**src/rtl/reg_bank.sv**
```systemverilog
// Thirty-two-entry register bank: one write port, two registered read ports with write-to-read bypass.
// Register 0 reads as zero; register SP_INDEX resets to the stack-base constant.
module reg_bank #(
    parameter int                  DATA_W   = 32,
    parameter int                  ADDR_W   = 5,
    parameter int                  SP_INDEX = 29,
    parameter logic [DATA_W-1:0]   SP_RESET = 32'd227
) (
    input  logic              clk,
    input  logic              reset,
    input  logic              reg_write,
    input  logic [ADDR_W-1:0] write_reg,
    input  logic [DATA_W-1:0] write_data,
    input  logic              read_en,
    input  logic [ADDR_W-1:0] read_reg_1,
    input  logic [ADDR_W-1:0] read_reg_2,
    output logic [DATA_W-1:0] read_data_1,
    output logic [DATA_W-1:0] read_data_2,
    output logic              read_valid
);

    localparam int DEPTH = 1 << ADDR_W;

    logic [DATA_W-1:0] regs [DEPTH];
    logic              wr_hit;
    logic [DATA_W-1:0] sel_1;
    logic [DATA_W-1:0] sel_2;

    assign wr_hit = reg_write && (write_reg != '0);

    // Read selectors: index 0 forces zero, a same-edge write to the index wins over stored data.
    always_comb begin
        sel_1 = regs[read_reg_1];
        sel_2 = regs[read_reg_2];
        if (wr_hit && (read_reg_1 == write_reg)) sel_1 = write_data;
        if (wr_hit && (read_reg_2 == write_reg)) sel_2 = write_data;
        if (read_reg_1 == '0) sel_1 = '0;
        if (read_reg_2 == '0) sel_2 = '0;
    end

    always_ff @(posedge clk) begin
        if (reset) begin
            for (int i = 0; i < DEPTH; i++) begin
                regs[i] <= (i == SP_INDEX) ? SP_RESET : '0;
            end
            read_data_1 <= '0;
            read_data_2 <= '0;
            read_valid  <= 1'b0;
        end else begin
            if (wr_hit) begin
                regs[write_reg] <= write_data;
            end
            if (read_en) begin
                read_data_1 <= sel_1;
                read_data_2 <= sel_2;
            end
            read_valid <= read_en;
        end
    end

endmodule
```
**config.mk**
```make
export PLATFORM = asap7
export DESIGN_NAME = reg_bank
export DESIGN_NICKNAME = d
export VERILOG_FILES = /design/src/rtl/reg_bank.sv
export SDC_FILE = /design/constraint.sdc
export NUM_CORES = 2
export LEC_CHECK = 0
export ABC_AREA = 1
export BUFFER_PORTS_ARGS = -buffer_cell BUFx2_ASAP7_75t_R
export CAP_MARGIN = 20
export CORE_MARGIN = 1
export CORE_UTILIZATION = 68
export CORNER = BC
export DETAILED_ROUTE_END_ITERATION = 10
export HOLD_SLACK_MARGIN = 10.0
export MAX_ROUTING_LAYER = M5
export PLACE_DENSITY_LB_ADDON = 0.2
export RECOVER_POWER = 100
export SYNTH_ARGS = -nofsm -noshare
export SYNTH_HDL_FRONTEND = slang
export SYNTH_SLANG_ARGS = --single-unit
```
**constraint.sdc**
```tcl
# times in ps, capacitances in fF
create_clock -name clk -period 290 [get_ports clk]
set_input_delay 29 -clock clk [delete_from_list [all_inputs] [get_ports clk]]
set_output_delay 29 -clock clk [all_outputs]
set_load 0.5 [all_outputs]
```
==> results.txt <==
status: finished with violations
failing checks: slew limit, setup timing
H-tree depth: 2
P_sw: 3.52 mW
global-route wire length before repair: 41500 um
DR WL/cell: 3.87 um
CTS tree: built
Buf/Inv on CP: 6
syn_nets: 7368
P per Cell Area: 12600 nW/um^2
sequential power share: 46.8%
post-synth cell types: 35
maximum vdd drop: 0.00773 V
Pins Over Slew Limit: 151
CTS Root Cell: BUFx8
Avg Synthesized Cell Area: 0.125 um^2
Ys Warns: 1
Slew headroom: -41.7%
Final ANT Viol Nets: 0
antenna cells: 0
Synth Flop Type: DFFHQNx1
Worst EP arrival: 379 ps
Post-Syn Area: 917 um^2
Area Overhead vs Synth: 3.88%
clock sinks: 1057
fin nets: 7303
endpoint type of the worst setup path: flop
Hold Crit Class: in2reg
Leak: 560 nW
crit path time final: 302 ps
Max Freq: 3.31 GHz
combinational share of power: 17.0%
XOR/XNOR share of the synthesized area: 0.175%
Worst-Margin Slew: 453 ps
post-synthesis async set-or-reset flop share: 0%
worst setup slack after placement: 13.1 ps
most used cell, CP: BUFx2
total power: 12.0 mW
TritonCTS buffer count: 55
gpl congestion: 0.722
compound-gate portion of the synthesized area: 40.0%
number of placed I/O pins: 116
share of post-route cells with drive strength above 1: 16.7%
post-route cell area: 953 um^2
worst skew pair latency: 86 ps
Final Skew: 9.21 ps
adder-cell share of the synthesized area: 0%
Resize count post-CTS: 0
Syn Inst Count: 7317
total global-route track usage: 30.0%
CTS clk-pin slew, worst paths: 14 ps
Core Rows: 135
initial core utilization: 68.6%
Final Hold Viols: 0
cell chain of the critical path: BUFx2, BUFx2, BUFx2, BUFx3, NOR2x2, BUFx24, AO32x1, BUFx2
WS Path Type: in2reg
HPWL Detailed: 19100 um
cell area after placement: 919 um^2
Setup crit start kind: input pin
number of global-route vias before repair: 62.2k
hold slack: 18.3 ps
Bufs on Longest Clock Path: 3
design internal power: 8.45 mW
die width: 38.7 um
period utilization: 104%
Synth Register Bits: 1057
Final WS setup: -12.1 ps
Largest stage delay, worst path: 59 ps
RSZ-0062 raised after global routing: no
CP Max Fanout: 131
Clock power frac: 36.2%
Seq/Total Area, Yosys: 33.6%
Final setup viols: 18
CP required: 367 ps
max_cap viols: 0
CP delay by family, top: buffers and inverters
area of the core: 1340 um^2
drt total wl: 29600 um
Vias/cell: 9.79
Sw Ratio: 29.4%
largest family of logic cells by synthesized area: compound AO/OA/AOI/OAI gates
Die Area: 1500 um^2
Congestion Overflow GR: 0
fillcell total: 6954
Initial DRC Count: 1897
DRC violations left: 0
routed vias: 74.8k
die height: 38.7 um
simple-gate area share of the yosys netlist: 15.7%
largest net degree at the start of global routing: 132
drt pass-1 iters: 5
Critical-path top delay cell: AO32x1
# port buffers: 115
==> power by group through the flow <==
stage          Clock, mW  Sequential (mW)  Combinational (mW)
2_1_floorplan          0             5.80                1.50
3_3_place_gp           0             5.80                1.90
3_5_place_dp           0             5.80                1.91
4_1_cts             4.27             5.62                1.97
5_1_grt             4.43             5.60                2.04
6_report            4.33             5.61                2.03
==> per-stage QoR <==
step	utilization (%)	setup TNS, ps	std cells
3_5_place_dp	68.8	0	7365
3_3_place_gp	68.8	0	7365
4_1_cts	71.5	0	7636
2_1_floorplan	-	0	7317
6_report	71.3	-71.2	7636
5_1_grt	71.3	0	7636
==> cell usage after synthesis, types with 10 or more instances <==
| library cell | instances | share of area [%] |
|---|---|---|
| BUFx6f | 10 | 0.16 |
| NAND3x1 | 26 | 0.45 |
| AO21x1 | 303 | 2.9 |
| OAI22x1 | 403 | 6.4 |
| AND2x2 | 277 | 2.6 |
| AND3x1 | 14 | 0.13 |
| AO32x1 | 439 | 5.6 |
| BUFx3 | 70 | 0.67 |
| AO22x1 | 219 | 3.1 |
| BUFx2 | 636 | 5.1 |
| OA21x2 | 101 | 1.1 |
| NOR2x1 | 490 | 4.7 |
| DFFHQNx1 | 1057 | 34 |
| NAND2x1 | 672 | 6.4 |
| AOI22x1 | 29 | 0.46 |
| NOR3x1 | 24 | 0.42 |
| OR2x2 | 66 | 0.63 |
| BUFx4 | 15 | 0.17 |
| OAI21x1 | 715 | 9.1 |
| AOI21x1 | 618 | 7.9 |
| BUFx5 | 10 | 0.13 |
| AOI211x1 | 174 | 3.3 |
| INVx2 | 11 | 0.070 |
| INVx1 | 902 | 4.3 |
==> flip-flops by register name (all words and copies together), names as in the netlist <==
register     flops
read_valid       1
read_data_1     32
read_data_2     32
regs           992
==> logic make-up (layout without fill, tap and decap cells) <==
family / count (synthesis) / in the layout
buffers and inverters: 1658 / 1639
DFF: 1057 / 1057
AOI/OAI and AO/OA: 3006 / 3006
xor gates and xnor gates: 10 / 10
and+or+nand+nor: 1586 / 1586
==> worst register-to-register path: cells and delay by family (launching register included) <==
kind	cells	stage delay (ps)
compound gates	5	70
buf+inv	2	36
flops	1	44
simple gates	3	51
==> cell type report <==
| type | instances | area (um^2) | share of cell area, % |
|---|---|---|---|
| clock buffers | 85 | 22.8 | 2.39 |
| clock inverters | 18 | 1.65 | 0.173 |
| inverters | 913 | 40.4 | 4.24 |
| multi-input cells | 4602 | 512 | 53.7 |
| flip-flops and latches | 1057 | 308 | 32.3 |
| well taps | 338 | 9.86 | 1.03 |
| repair buffers | 623 | 58.0 | 6.09 |
==> placed cells by master (no fill, tap or decap), types with 12 or more instances in the layout <==
cell type | netlist | layout
AO21x1 | 303 | 303
INVx1 | 902 | 897
BUFx3 | 70 | 185
OAI21x1 | 715 | 715
AOI211x1 | 174 | 174
AOI21x1 | 618 | 618
BUFx2 | 636 | 330
OR2x2 | 66 | 66
AOI22x1 | 29 | 29
AND2x2 | 277 | 278
DFFHQNx1 | 1057 | 1057
INVx3 | 0 | 17
BUFx6f | 10 | 101
AO22x1 | 219 | 219
NOR2x1 | 490 | 486
NAND3x1 | 26 | 27
BUFx16f | 0 | 52
AO32x1 | 439 | 439
NOR3x1 | 24 | 24
OAI22x1 | 403 | 403
BUFx4f | 4 | 12
NAND2x1 | 672 | 670
OA21x2 | 101 | 101
AND3x1 | 14 | 14
==> what timing repair did <==
action | 4_1_cts | 5_1_grt
endpoints found under the hold margin | 736 | 0
endpoints found under the setup margin | 0 | 0
setup buffers | 0 | 0
hold buffers | 168 | 0
==> per-layer routing <==
metal	wire [um]	global-route usage, %	up-vias
M3	14100	47.2	8526
M5	752	3.12	0
M7	0	-	-
M2	8170	52.6	40500
M6	0	-	0
M4	6550	9.55	786
M1	-	-	25000
==> worst paths after layout <==
| kind | start | end | slack, ps | depth (start not counted) |
|---|---|---|---|---|
| setup / recovery | reset | regs[2][21]$_SDFFCE_PN0P_ | -12 | 8 |
| setup reg to reg | regs[31][14]$_SDFFCE_PN0P_ | read_data_2[14]$_SDFFE_PP0P_ | 81 | 10 |
| hold reg to reg | regs[28][1]$_SDFFCE_PN0P_ | regs[28][1]$_SDFFCE_PN0P_ | 34 | 1 |
| hold / removal | write_data[10] | read_data_1[10]$_SDFFE_PP0P_ | 18 | 6 |
Power figures use the tool's default switching activity.
